**src/rtl/mmio_pwm_led_ctrl.sv**
```systemverilog
// Memory-mapped N-channel LED driver: global enable, prescaled PWM counter and
// per-channel off/on/dim/blink modes with duty reloaded glitch-free at period wrap.
module mmio_pwm_led_ctrl #(
  parameter int          NUM_CH     = 4,
  parameter int          CNT_WIDTH  = 8,
  parameter int          PRE_WIDTH  = 16,
  parameter logic [31:0] BASE_ADDR  = 32'hFFFF_FF00,
  parameter bit          ACTIVE_LOW = 1'b1
) (
  input  logic              clk,
  input  logic              reset,
  input  logic [31:0]       addr,
  input  logic [31:0]       wdata,
  input  logic              we,
  input  logic              re,
  output logic [31:0]       rdata,
  output logic [NUM_CH-1:0] ch_out
);

  localparam logic [1:0] MODE_ON    = 2'b01;
  localparam logic [1:0] MODE_DIM   = 2'b10;
  localparam logic [1:0] MODE_BLINK = 2'b11;

  localparam logic [5:0] IDX_GCTRL = 6'd0;
  localparam logic [5:0] IDX_PRESC = 6'd1;
  localparam logic [5:0] IDX_COUNT = 6'd2;
  localparam logic [5:0] IDX_CH0   = 6'd4;

  logic                 hit;
  logic [5:0]           widx;
  logic                 gen_reg;
  logic [PRE_WIDTH-1:0] presc_reg;
  logic [PRE_WIDTH-1:0] pre_cnt_reg;
  logic [CNT_WIDTH-1:0] pwm_cnt_reg;
  logic                 blink_ph_reg;
  logic                 tick;
  logic                 wrap;
  logic [NUM_CH-1:0]    on_vec;
  logic [NUM_CH-1:0]    ch_out_reg;
  logic [31:0]          rdata_reg;
  logic [31:0]          read_val;
  logic [31:0]          ch_rdata [NUM_CH];
  logic                 unused_bits;

  assign hit  = (addr[31:8] == BASE_ADDR[31:8]);
  assign widx = addr[7:2];
  assign unused_bits = ^{addr[1:0], wdata};

  always_ff @(posedge clk) begin
    if (reset) begin
      gen_reg   <= 1'b0;
      presc_reg <= '0;
    end else if (we && hit) begin
      if (widx == IDX_GCTRL) gen_reg <= wdata[0];
      if (widx == IDX_PRESC) presc_reg <= wdata[PRE_WIDTH-1:0];
    end
  end

  // >= rather than == so a PRESC shrunk below the running count wraps immediately
  assign tick = gen_reg && (pre_cnt_reg >= presc_reg);
  assign wrap = tick && (&pwm_cnt_reg);

  always_ff @(posedge clk) begin
    if (reset || !gen_reg) begin
      pre_cnt_reg  <= '0;
      pwm_cnt_reg  <= '0;
      blink_ph_reg <= 1'b0;
    end else if (tick) begin
      pre_cnt_reg <= '0;
      pwm_cnt_reg <= pwm_cnt_reg + 1'b1;
      if (wrap) blink_ph_reg <= ~blink_ph_reg;
    end else begin
      pre_cnt_reg <= pre_cnt_reg + 1'b1;
    end
  end

  generate
    for (genvar gi = 0; gi < NUM_CH; gi++) begin : g_ch
      logic [CNT_WIDTH-1:0] duty_reg;
      logic [CNT_WIDTH-1:0] duty_shadow_reg;
      logic [1:0]           mode_reg;
      logic                 ch_wr;
      logic                 below;
      logic [31:0]          rd;

      assign ch_wr = we && hit && (widx == IDX_CH0 + 6'(gi));

      always_ff @(posedge clk) begin
        if (reset) begin
          duty_reg <= '0;
          mode_reg <= 2'b00;
        end else if (ch_wr) begin
          duty_reg <= wdata[CNT_WIDTH-1:0];
          mode_reg <= wdata[17:16];
        end
      end

      // Shadow follows the register while idle so enabling starts with the current duty
      always_ff @(posedge clk) begin
        if (reset) begin
          duty_shadow_reg <= '0;
        end else if (!gen_reg || wrap) begin
          duty_shadow_reg <= duty_reg;
        end
      end

      assign below = (pwm_cnt_reg < duty_shadow_reg);
      assign on_vec[gi] = (mode_reg == MODE_ON) ||
                          ((mode_reg == MODE_DIM) && below) ||
                          ((mode_reg == MODE_BLINK) && blink_ph_reg && below);

      always_comb begin
        rd = '0;
        rd[17:16] = mode_reg;
        rd[CNT_WIDTH-1:0] = duty_reg;
      end
      assign ch_rdata[gi] = rd;
    end
  endgenerate

  always_comb begin
    read_val = '0;
    if (hit) begin
      case (widx)
        IDX_GCTRL: read_val[0] = gen_reg;
        IDX_PRESC: read_val[PRE_WIDTH-1:0] = presc_reg;
        IDX_COUNT: read_val[CNT_WIDTH-1:0] = pwm_cnt_reg;
        default:   read_val = '0;
      endcase
      for (int i = 0; i < NUM_CH; i++) begin
        if (widx == IDX_CH0 + 6'(i)) read_val = ch_rdata[i];
      end
    end
  end

  always_ff @(posedge clk) begin
    if (reset) begin
      ch_out_reg <= {NUM_CH{ACTIVE_LOW}};
      rdata_reg  <= '0;
    end else begin
      ch_out_reg <= (on_vec & {NUM_CH{gen_reg}}) ^ {NUM_CH{ACTIVE_LOW}};
      if (re) rdata_reg <= read_val;
    end
  end

  assign ch_out = ch_out_reg;
  assign rdata  = rdata_reg;

endmodule

```
**config.mk**
```make
export PLATFORM = ihp-sg13g2
export DESIGN_NAME = mmio_pwm_led_ctrl
export DESIGN_NICKNAME = d
export VERILOG_FILES = /design/src/rtl/mmio_pwm_led_ctrl.sv
export SDC_FILE = /design/constraint.sdc
export NUM_CORES = 1
export LEC_CHECK = 0
export BUFFER_PORTS_ARGS = -buffer_cell sg13g2_buf_2
export CORE_AREA = 25 25 210 213
export CTS_BUF_LIST = sg13g2_buf_8
export CTS_CLUSTER_SIZE = 4
export DETAILED_ROUTE_END_ITERATION = 8
export DIE_AREA = 0 0 235 238
export PLACE_DENSITY = 0.7
export SLEW_MARGIN = 5
export SYNTH_ARGS = -nofsm -noshare
export SYNTH_HDL_FRONTEND = slang
export SYNTH_SLANG_ARGS = --single-unit
export TNS_END_PERCENT = 10
```
**constraint.sdc**
```tcl
create_clock -name clk -period 1.3 [get_ports clk]
set_input_delay 0 -clock clk [delete_from_list [all_inputs] [get_ports clk]]
set_output_delay 0 -clock clk [all_outputs]
set_load 0.02 [all_outputs]
```
==> metrics.cfg, run 1 <==
[status]
status=complete, but fails checks
violations=fanout limit, setup timing

[yosys]
synth_cell_types=37
synthFlopType=dfrbpq_1
yosys.area.top_type_share=0.493
synthesis.instances=816
synth_most_common_cell=dfrbpq_1
avgSynthCellArea_sq_um=16.6
netlist_area_sq_um=13500
synth_seq_cells=136
seq_area_frac_synth=0.493
yosysWarnings=1
ys_top_cells_by_area=dfrbpq_1, mux2_1, nor2b_1
yosysTopAreaCell=dfrbpq_1
synth_common_cells=dfrbpq_1, nor2b_1, nand2_1, mux2_1, nor2_1

[critical_path]
crit_end=g_ch[1].duty_shadow_reg[5]
startpoint_type=flop
cp.depth=9
startpoint=pre_cnt_reg[14]
critical_path.top_delay_family=compound AO/OA/AOI/OAI gates
r2r_start=pre_cnt_reg[14]
crit_path_end_kind=flop
rrSetupSlack_ns=-0.12
cp.required_ns=1.48
path_cells=nand2b_1 -> a21oi_2 -> a22oi_1 -> a221oi_1 -> nand3_1 -> a21oi_2 -> buf_8 -> buf_2 -> mux2_1
cpMostUsedCell=a21oi_2
worst-path-buf-inv=2
critPathMaxFanout=8
worst_path_max_delay_cell=dfrbpq_2
rr_worst_depth=9
cp.arrival_ns=1.61
path_class=reg2reg
r2r_end=g_ch[1].duty_shadow_reg[5]
cpPeakStageDelay_ns=0.20

[timing]
drv_slew=0
drv_fanout=1
hold_viol_final=0
min_period_ns=1.42
finClkSkew_ns=0.00784
max_freq_ghz=0.703
grt_setup_unrepaired=true
worst_pin_slew_ns=0.247
setup_ws_ns=-0.123
maxSlewHeadroom=0.902
fin_crit_sh=1.09
whs_ns=0.0451
setup_violations=43

[global_routing]
grt_pass1_wl_microns=44300
overflow=0
antenna_found_initial=0
grt_pass1_vias=6617
track_usage=0.0682
grt_max_degree=17

[finish]
drive_above_1_share=0.161
diodes=0
num-nets-final=1245
final_area_sq_um=17400
post-route-util=0.510
area_delta_synth_final_pct=29.0
fillers=1934

[cts]
cts-root-buf=buf_8
cts.path.max_buffers=3
htree_levels=5
clock_latency_ns=0.30
cts_tree=done
cts_made_buffers=49
clkTransAtPathRegs_ns=0.03
cts_sinks=136

[die]
nWellTaps=0
pin_count=104
fp.coreArea_sq_um=34100
rows=49
die_y_microns=238
die-area_sq_um=55900
initial_core_util=0.396
die_w_microns=235

[job]
drv_cap=0

[placement]
place_area_sq_um=15700
gp_congestion=0.599
place.port_buffers=73
hpwl_microns=22800

[route]
drtIter0Drc=357
drtAntennaViolNets=0
vias=6499
wl_microns=28700
drc_errors=0
routed_via_density=5.49
wl_per_cell_microns=24.2
drt_pass1_iterations=5

[power_and_ir_drop]
powerDensity_nw_per_um2=577
power.leakage_nw=1140
peakVddDrop_uv=8960
power_mw=10.1

[min_path]
min_path_type=in2reg

[worst register-to-register path, stage delays in order, from the launching register on]
cell      delay [ns]
dfrbpq_2        0.20
nand2b_1        0.14
a21oi_2         0.10
a22oi_1         0.08
a221oi_1        0.13
nand3_1         0.17
a21oi_2         0.13
buf_8           0.12
buf_2           0.09
mux2_1          0.15
[stage by stage]
step	setup TNS, ns	instances	worst slack [ns]
2_1_floorplan	-2.90	964	-0.0939
3_3_place_gp	-6.28	1099	-0.201
3_5_place_dp	-8.27	1099	-0.240
4_1_cts	-5.95	1182	-0.175
5_1_grt	-9.68	1183	-0.233
6_report	-4.17	1183	-0.123
[power by group]
part           internal, mW  switching (mW)
logic                0.0869           0.156
clock network          2.77            1.39
registers              5.65  0.000000000828
[logic make-up (layout without fill, tap and decap cells)]
group	Yosys count	after routing	share of synthesized area
AO/OA/AOI/OAI	134	134	0.101
XOR/XNOR	21	21	0.0226
buffers and inverters	96	315	0.0597
flip-flops	136	136	0.493
multiplexers	64	64	0.0860
other	2	150	0.00107
AND/OR/NAND/NOR	363	363	0.237
[cells in the final DEF, fill, tap and decap left out, drive strengths merged, types with 17 or more instances in the layout]
cell,count
buf,260
tiehi,136
dfrbpq,136
nor2b,107
nand2,81
mux2,64
nor2,58
a22oi,53
a21oi,48
inv,36
nand2b,31
nand3,27
o21ai,24
dlygate4sd3,19
nand4,17
[final cells by class]
cell class                 count  area (sq um)  area share
sequential                   136          6680       0.383
inverter                      28           160     0.00916
clock buffer                  49          1160      0.0663
clock inverter                 8          43.5     0.00250
tie                          150          1090      0.0625
multi-input combinational    582          6090       0.349
timing repair buffer         230          2210       0.127
[per-layer routing]
| layer | wire length (microns) | global-route usage | up-vias |
|---|---|---|---|
| Metal5 | 0 | 0 | - |
| Metal4 | 895 | 0.000613 | 0 |
| Metal3 | 12900 | 0.113 | 157 |
| Metal2 | 14900 | 0.163 | 2874 |
| Metal1 | - | - | 3468 |
[worst min-delay path by stage]
stage | startpoint | slack [ns] | cells after the start | end
after floorplan | wdata[0] | 0.11 | 2 | g_ch[2].duty_reg[0]
after global placement | wdata[11] | 0.18 | 3 | presc_reg[11]
after detailed placement | wdata[11] | 0.18 | 3 | presc_reg[11]
after CTS | reset | 0.02 | 3 | g_ch[3].mode_reg[1]
after global routing | reset | 0.03 | 3 | g_ch[3].mode_reg[1]
final | reset | 0.05 | 3 | g_ch[3].duty_reg[7]
[timing repair]
item | 4_1_cts | 5_1_grt
setup buffers | 7 | 1
hold buffers | 19 | 0
setup endpoints to repair | 52 | 59
gates resized for setup | 21 | 20
hold endpoints to repair | 56 | 0
pin swaps | 15 | 15
gates cloned | 0 | 0
Power figures use the tool's default switching activity.
==> run 2, diff against run 1 <==
--- a/config.mk
+++ b/config.mk
@@ -6,12 +6,12 @@
 export NUM_CORES = 1
 export LEC_CHECK = 0
 export BUFFER_PORTS_ARGS = -buffer_cell sg13g2_buf_2
-export CORE_AREA = 25 25 210 213
+export CORE_AREA = 25 25 194 231
 export CTS_BUF_LIST = sg13g2_buf_8
 export CTS_CLUSTER_SIZE = 4
 export DETAILED_ROUTE_END_ITERATION = 8
-export DIE_AREA = 0 0 235 238
-export PLACE_DENSITY = 0.7
+export DIE_AREA = 0 0 219 256
+export PLACE_DENSITY = 0.68
 export SLEW_MARGIN = 5
 export SYNTH_ARGS = -nofsm -noshare
 export SYNTH_HDL_FRONTEND = slang
==> constraint.sdc (replaced) <==
create_clock -name clk -period 1.8 [get_ports clk]
set_input_delay 0 -clock clk [delete_from_list [all_inputs] [get_ports clk]]
set_output_delay 0 -clock clk [all_outputs]
set_load 0.02 [all_outputs]
==> run 2 against run 1 <==
  * The run ends with fanout limit unresolved
  * Via count fell by 3.3%
  * Cell count decreased by 6.1%
  * Sequential power shrank 28%
  * Sequential cell count did not move
  * Utilization is 2.7 points lower
  * Combinational power fell by 28%
  * Non-clock buffer count down 72
  * Die area rose by 0.24%
  * Hold slack gained 0.031 ns
  * Final area decreased by 4.6%
==> metrics.cfg, run 2 (synthesis results as in run 1) <==
[route]
drtAntennaViolNets=0  ; unchanged
drtIter0Drc=356  ; -0.28%
routed_via_density=5.66  ; +2.9%
wl_per_cell_microns=25.4  ; +4.9%
vias=6283  ; -3.3%
wl_microns=28200  ; -1.5%
drt_pass1_iterations=4  ; -1
drc_errors=0  ; unchanged

[timing]
worst_pin_slew_ns=0.452  ; +0.205 ns
drv_fanout=1  ; unchanged
grt_setup_unrepaired=false
finClkSkew_ns=0.00979  ; +0.00195 ns
max_freq_ghz=0.603  ; -14%
setup-tns-final_ns=0  ; +4.17 ns
fin_crit_sh=0.921  ; -0.174
drv_slew=0  ; unchanged
min_period_ns=1.66  ; +0.234 ns
hold_viol_final=0  ; unchanged
maxSlewHeadroom=0.820  ; -0.0817
setup_ws_ns=0.143  ; +0.266 ns
setup_violations=0  ; -100%

[die]
die-area_sq_um=56100  ; +0.24%
die_w_microns=219  ; -6.8%
pin_count=104  ; unchanged
nWellTaps=0  ; unchanged
fp.coreArea_sq_um=34400  ; +0.73%
die_y_microns=256  ; +7.6%
rows=54  ; +10%
initial_core_util=0.393  ; -0.00288

[power_and_ir_drop]
p_seq_frac=0.559  ; -0.003
p_sw_mw=1.15  ; -26%
power.share.clock=0.417  ; +0.003
powerDensity_nw_per_um2=439  ; -24%
peakVddDrop_uv=11100  ; +24%
comb_power_share=0.024  ; about the same
swShare=0.158  ; +0.00403
power.leakage_nw=1190  ; +4.4%
p_int_mw=6.15  ; -28%

[min_path]
hold_end=gen_reg
min_path_type=in2reg
hold_start=we
hold_depth=5  ; +2

[cts]
cts-root-buf=buf_8
cts_tree=done
cts_resized=0  ; -100%
cts_made_buffers=49  ; unchanged
htree_levels=5  ; unchanged
cts.path.max_buffers=3  ; unchanged
cts_sinks=136  ; unchanged
clkTransAtPathRegs_ns=0.03  ; about the same
clock_latency_ns=0.30  ; about the same

[global_routing]
grt_max_degree=17  ; unchanged
grt_pass1_wl_microns=43300  ; -2.0%
antenna_found_initial=0  ; unchanged
grt_pass1_vias=6305  ; -4.7%
overflow=0  ; unchanged
track_usage=0.0674  ; -0.000826

[critical_path]
path_class=reg2reg
r2r_end=g_ch[0].duty_shadow_reg[2]
startpoint_type=flop
cp.required_ns=1.98  ; +0.50 ns
critPathMaxFanout=6  ; -2
r2r_start=pre_cnt_reg[13]
crit_path_end_kind=flop
rrSetupSlack_ns=0.14  ; +0.27 ns
cp.arrival_ns=1.84  ; +0.23 ns
rr_worst_depth=8  ; -1

[job]
drv_cap=0  ; unchanged

[placement]
dp.cells=1034  ; -5.9%
post-place-ws_ns=0.146  ; +0.385 ns
hpwl_microns=22000  ; -3.2%
gp_congestion=0.573  ; -4.3%
place.port_buffers=73  ; unchanged
place_area_sq_um=15100  ; -3.7%

[finish]
drive_above_1_share=0.122  ; -0.0390
seqCellArea_sq_um=6660  ; -0.22%
multi_input_area_sq_um=6020  ; -1.1%
final_area_sq_um=16600  ; -4.6%
mostFrequentLayoutCells=dfrbpq_1, tiehi, nor2b_1
post-route-util=0.483  ; -0.0272
diodes=0  ; unchanged
instances_no_fill=1111  ; -6.1%
area_delta_synth_final_pct=23.1
fillers=1999  ; +3.4%
num-nets-final=1173  ; -5.8%

[status]
status=complete, but fails checks
violations=fanout limit

[run 2: per-layer routing]
layer,global-route usage,wire length [microns]
Metal4,0.000942,768
Metal5,0,0
Metal3,0.106,12400
Metal2,0.170,15100
[run 2: worst max-delay path, stage by stage (launching register included)]
cell and delay (ns):
dfrbpq_1 0.24, xor2_1 0.15, nor4_2 0.08, and2_1 0.08
a221oi_1 0.17, nand3_1 0.20, a21oi_2 0.20, buf_1 0.21
mux2_1 0.20
[run 2: final cells by class]
| cell class | instances | share of cell area |
|---|---|---|
| Multi-Input combinational cell | 582 | 0.362 |
| Clock inverter | 8 | 0.00262 |
| Timing Repair Buffer | 158 | 0.0895 |
| Tie cell | 150 | 0.0655 |
| Inverter | 28 | 0.00950 |
| Sequential cell | 136 | 0.401 |
| Clock buffer | 49 | 0.0695 |
[run 2: what timing repair did]
action / in CTS / in global routing
setup buffers: 0 / 0
hold buffers: 20 / 0
hold endpoints to repair: 55 / 0
setup endpoints to repair: 0 / 0
[run 2: power groups by stage]
stage,sequential (mW),clock (mW),combinational [mW]
after floorplan,4.11,0,0.0803
after global placement,4.11,0,0.138
after detailed placement,4.11,0,0.139
after CTS,4.08,3.07,0.167
after global routing,4.08,3.22,0.194
final,4.08,3.04,0.174
[run 2: how the worst max path moves through the flow]
stage / cells past startpoint / slack [ns] / start / to
2_1_floorplan: 10 / 0.38 / pre_cnt_reg[12] / g_ch[0].duty_shadow_reg[3]
3_3_place_gp: 8 / 0.18 / pre_cnt_reg[12] / g_ch[3].duty_shadow_reg[2]
3_5_place_dp: 8 / 0.15 / pre_cnt_reg[13] / g_ch[0].duty_shadow_reg[2]
4_1_cts: 8 / 0.14 / presc_reg[13] / g_ch[0].duty_shadow_reg[2]
5_1_grt: 8 / 0.02 / pre_cnt_reg[13] / g_ch[0].duty_shadow_reg[2]
6_report: 8 / 0.14 / pre_cnt_reg[13] / g_ch[0].duty_shadow_reg[2]
[run 2: metrics by stage]
stage               hold WS, ns  power, mW
finish                   0.0764       7.30
global placement          0.176       4.25
detailed placement        0.178       4.25
floorplan                 0.106       4.20
CTS                      0.0541       7.32
global route             0.0706       7.49
==> run 3, diff against run 2 <==
--- a/config.mk
+++ b/config.mk
@@ -6,12 +6,14 @@
 export NUM_CORES = 1
 export LEC_CHECK = 0
 export BUFFER_PORTS_ARGS = -buffer_cell sg13g2_buf_2
+export CELL_PAD_IN_SITES_DETAIL_PLACEMENT = 1
+export CELL_PAD_IN_SITES_GLOBAL_PLACEMENT = 1
 export CORE_AREA = 25 25 194 231
 export CTS_BUF_LIST = sg13g2_buf_8
 export CTS_CLUSTER_SIZE = 4
 export DETAILED_ROUTE_END_ITERATION = 8
 export DIE_AREA = 0 0 219 256
-export PLACE_DENSITY = 0.68
+export PLACE_DENSITY = 0.8
 export SLEW_MARGIN = 5
 export SYNTH_ARGS = -nofsm -noshare
 export SYNTH_HDL_FRONTEND = slang
==> run 3 against run 2 <==
  * The flow still finishes with violations (fanout limit)
  * Via count decreased by 1.2%
  * Maximum frequency is essentially flat
  * Worst setup slack hardly changed
  * Power shrank 0.57%
  * Final area barely moved
  * Hold slack worse by 0.044 ns
  * Clock skew fell by 0.0027 ns
  * Critical path depth is 1 higher
  * Utilization hardly changed
  * First-iteration DRC count rose by 3.4%
==> metrics.cfg, run 3 (synthesis results as in run 1) <==
[status]
status=complete, but fails checks
violations=fanout limit

[timing]
maxSlewHeadroom=0.810  ; -0.00959
hold_viol_final=0  ; unchanged
setup-tns-final_ns=0  ; unchanged
grt_setup_unrepaired=false
drv_fanout=1  ; unchanged
worst_pin_slew_ns=0.476  ; +0.0240 ns
whs_ns=0.0325  ; -0.0440 ns
max_freq_ghz=0.603  ; about the same
drv_slew=0  ; unchanged
finClkSkew_ns=0.00708  ; -0.00271 ns
setup_violations=0  ; unchanged
min_period_ns=1.66  ; -0.000393 ns
fin_crit_sh=0.921  ; about the same

[cts]
cts.path.max_buffers=3  ; unchanged
htree_levels=5  ; unchanged
cts_tree=done
cts_sinks=136  ; unchanged
cts_made_buffers=49  ; unchanged
cts_resized=0  ; unchanged
clock_latency_ns=0.31  ; about the same
cts-root-buf=buf_8
clkTransAtPathRegs_ns=0.02  ; about the same

[finish]
area_delta_synth_final_pct=23.1  ; about the same
num-nets-final=1171  ; -0.17%
diodes=0  ; unchanged
drive_above_1_share=0.127  ; +0.00473
mostFrequentLayoutCells=dfrbpq_1, tiehi, nor2b_1
seqCellArea_sq_um=6660  ; unchanged
fillers=2395  ; +20%
multi_input_area_sq_um=6020  ; unchanged

[min_path]
min_path_type=in2reg
hold_end=rdata[0]
hold_depth=4  ; -1
hold_start=re

[die]
die_y_microns=256  ; unchanged
nWellTaps=0  ; unchanged
die_w_microns=219  ; unchanged
pin_count=104  ; unchanged
fp.coreArea_sq_um=34400  ; unchanged
rows=54  ; unchanged
initial_core_util=0.393  ; unchanged
die-area_sq_um=56100  ; unchanged

[critical_path]
r2r_start=pre_cnt_reg[12]
cpPeakStageDelay_ns=0.24  ; about the same
rr_worst_depth=9  ; +1
worst_path_max_delay_cell=dfrbpq_1
critPathMaxFanout=8  ; +2
path_class=reg2reg
rrSetupSlack_ns=0.14  ; about the same
cp.arrival_ns=1.84  ; about the same
crit_path_end_kind=flop
r2r_end=g_ch[3].duty_shadow_reg[1]
startpoint_type=flop
path_cells=xor2_1 -> nor4_2 -> and2_1 -> a221oi_1 -> nand3_1 -> a21oi_2 -> buf_8 -> buf_2 -> mux2_1
cp.required_ns=1.98  ; about the same

[global_routing]
grt_pass1_wl_microns=45500  ; +4.9%
antenna_found_initial=0  ; unchanged
overflow=0  ; unchanged
grt_max_degree=17  ; unchanged
grt_pass1_vias=6601  ; +4.7%
track_usage=0.0710  ; +0.00364

[route]
drtIter0Drc=368  ; +3.4%
routed_via_density=5.60  ; -1.0%
drt-metal2-wl_microns=16200  ; +7.2%
vias=6209  ; -1.2%
drtAntennaViolNets=0  ; unchanged
metal3_length_microns=12000  ; -2.5%
top_layer_used=Metal4
wl_per_cell_microns=26.4  ; +3.9%
wl_metal4_microns=1040  ; +36%
drc_errors=0  ; unchanged
drt_pass1_iterations=5  ; +1
wl_microns=29300  ; +3.8%

[power_and_ir_drop]
power_mw=7.26  ; -0.57%
swShare=0.153  ; -0.00447
p_int_mw=6.14  ; about the same
p_seq_frac=0.563  ; +0.004
power.leakage_nw=1080  ; -9.3%
comb_power_share=0.024  ; about the same
power.share.clock=0.413  ; -0.004
powerDensity_nw_per_um2=436  ; -0.59%
p_sw_mw=1.11  ; -3.4%
peakVddDrop_uv=9460  ; -15%

[placement]
gp_congestion=0.564  ; -1.6%
place.port_buffers=73  ; unchanged
hpwl_microns=23100  ; +4.9%

[job]
drv_cap=0  ; unchanged

==> run 3: stage by stage <==
step / setup WS, ns / cells / area [sq um] / utilization
after global routing: 0.0183 / 1109 / 16600 / 0.483
after detailed placement: 0.104 / 1033 / 15100 / 0.440
final: 0.143 / 1109 / 16600 / 0.483
after global placement: 0.174 / 1033 / 15100 / 0.440
after floorplan: 0.377 / 964 / 14600 / -
after CTS: 0.0893 / 1108 / 16600 / 0.483
==> run 3: layer usage <==
metal	up-vias	track usage
Metal1	3320	-
Metal4	0	0.00126
Metal2	2757	0.187
Metal3	132	0.105
Metal5	-	0
==> run 3: cell type report <==
class                      instances  area share
clock buffer                      49      0.0695
clock inverter                     8     0.00262
inverter                          28     0.00950
multi-input combinational        582       0.362
sequential                       136       0.401
tie                              150      0.0655
timing repair buffer             156      0.0896
==> run 3: worst max-delay path by stage <==
stage                         start                         end  cells past startpoint
floorplan           pre_cnt_reg[12]  g_ch[0].duty_shadow_reg[3]                     10
global placement    pre_cnt_reg[13]  g_ch[0].duty_shadow_reg[1]                      9
detailed placement  pre_cnt_reg[12]  g_ch[3].duty_shadow_reg[1]                      9
CTS                 pre_cnt_reg[12]  g_ch[3].duty_shadow_reg[1]                      9
global route           presc_reg[9]  g_ch[0].duty_shadow_reg[1]                      9
finish              pre_cnt_reg[12]  g_ch[3].duty_shadow_reg[1]                      9
==> run 3: what timing repair did <==
action | in CTS | in global routing
hold endpoints to repair | 55 | 0
setup endpoints to repair | 0 | 3
hold buffers | 18 | 0
setup buffers | 0 | 1
==> run 3: power by group through the flow <==
stage	logic, mW	clock network (mW)	registers (mW)
6_report	0.173	3.00	4.08
5_1_grt	0.194	3.19	4.08
4_1_cts	0.164	3.04	4.08
3_5_place_dp	0.139	0	4.11
3_3_place_gp	0.137	0	4.11
2_1_floorplan	0.0803	0	4.11
==> run 3: worst max-delay path, delay by kind of cell, from the launching register on <==
kind / cells / cell delay, ns
simple gates: 3 / 0.35
compound gates: 2 / 0.35
buf+inv: 2 / 0.26
flops: 1 / 0.24
mux: 1 / 0.18
xor+xnor: 1 / 0.16
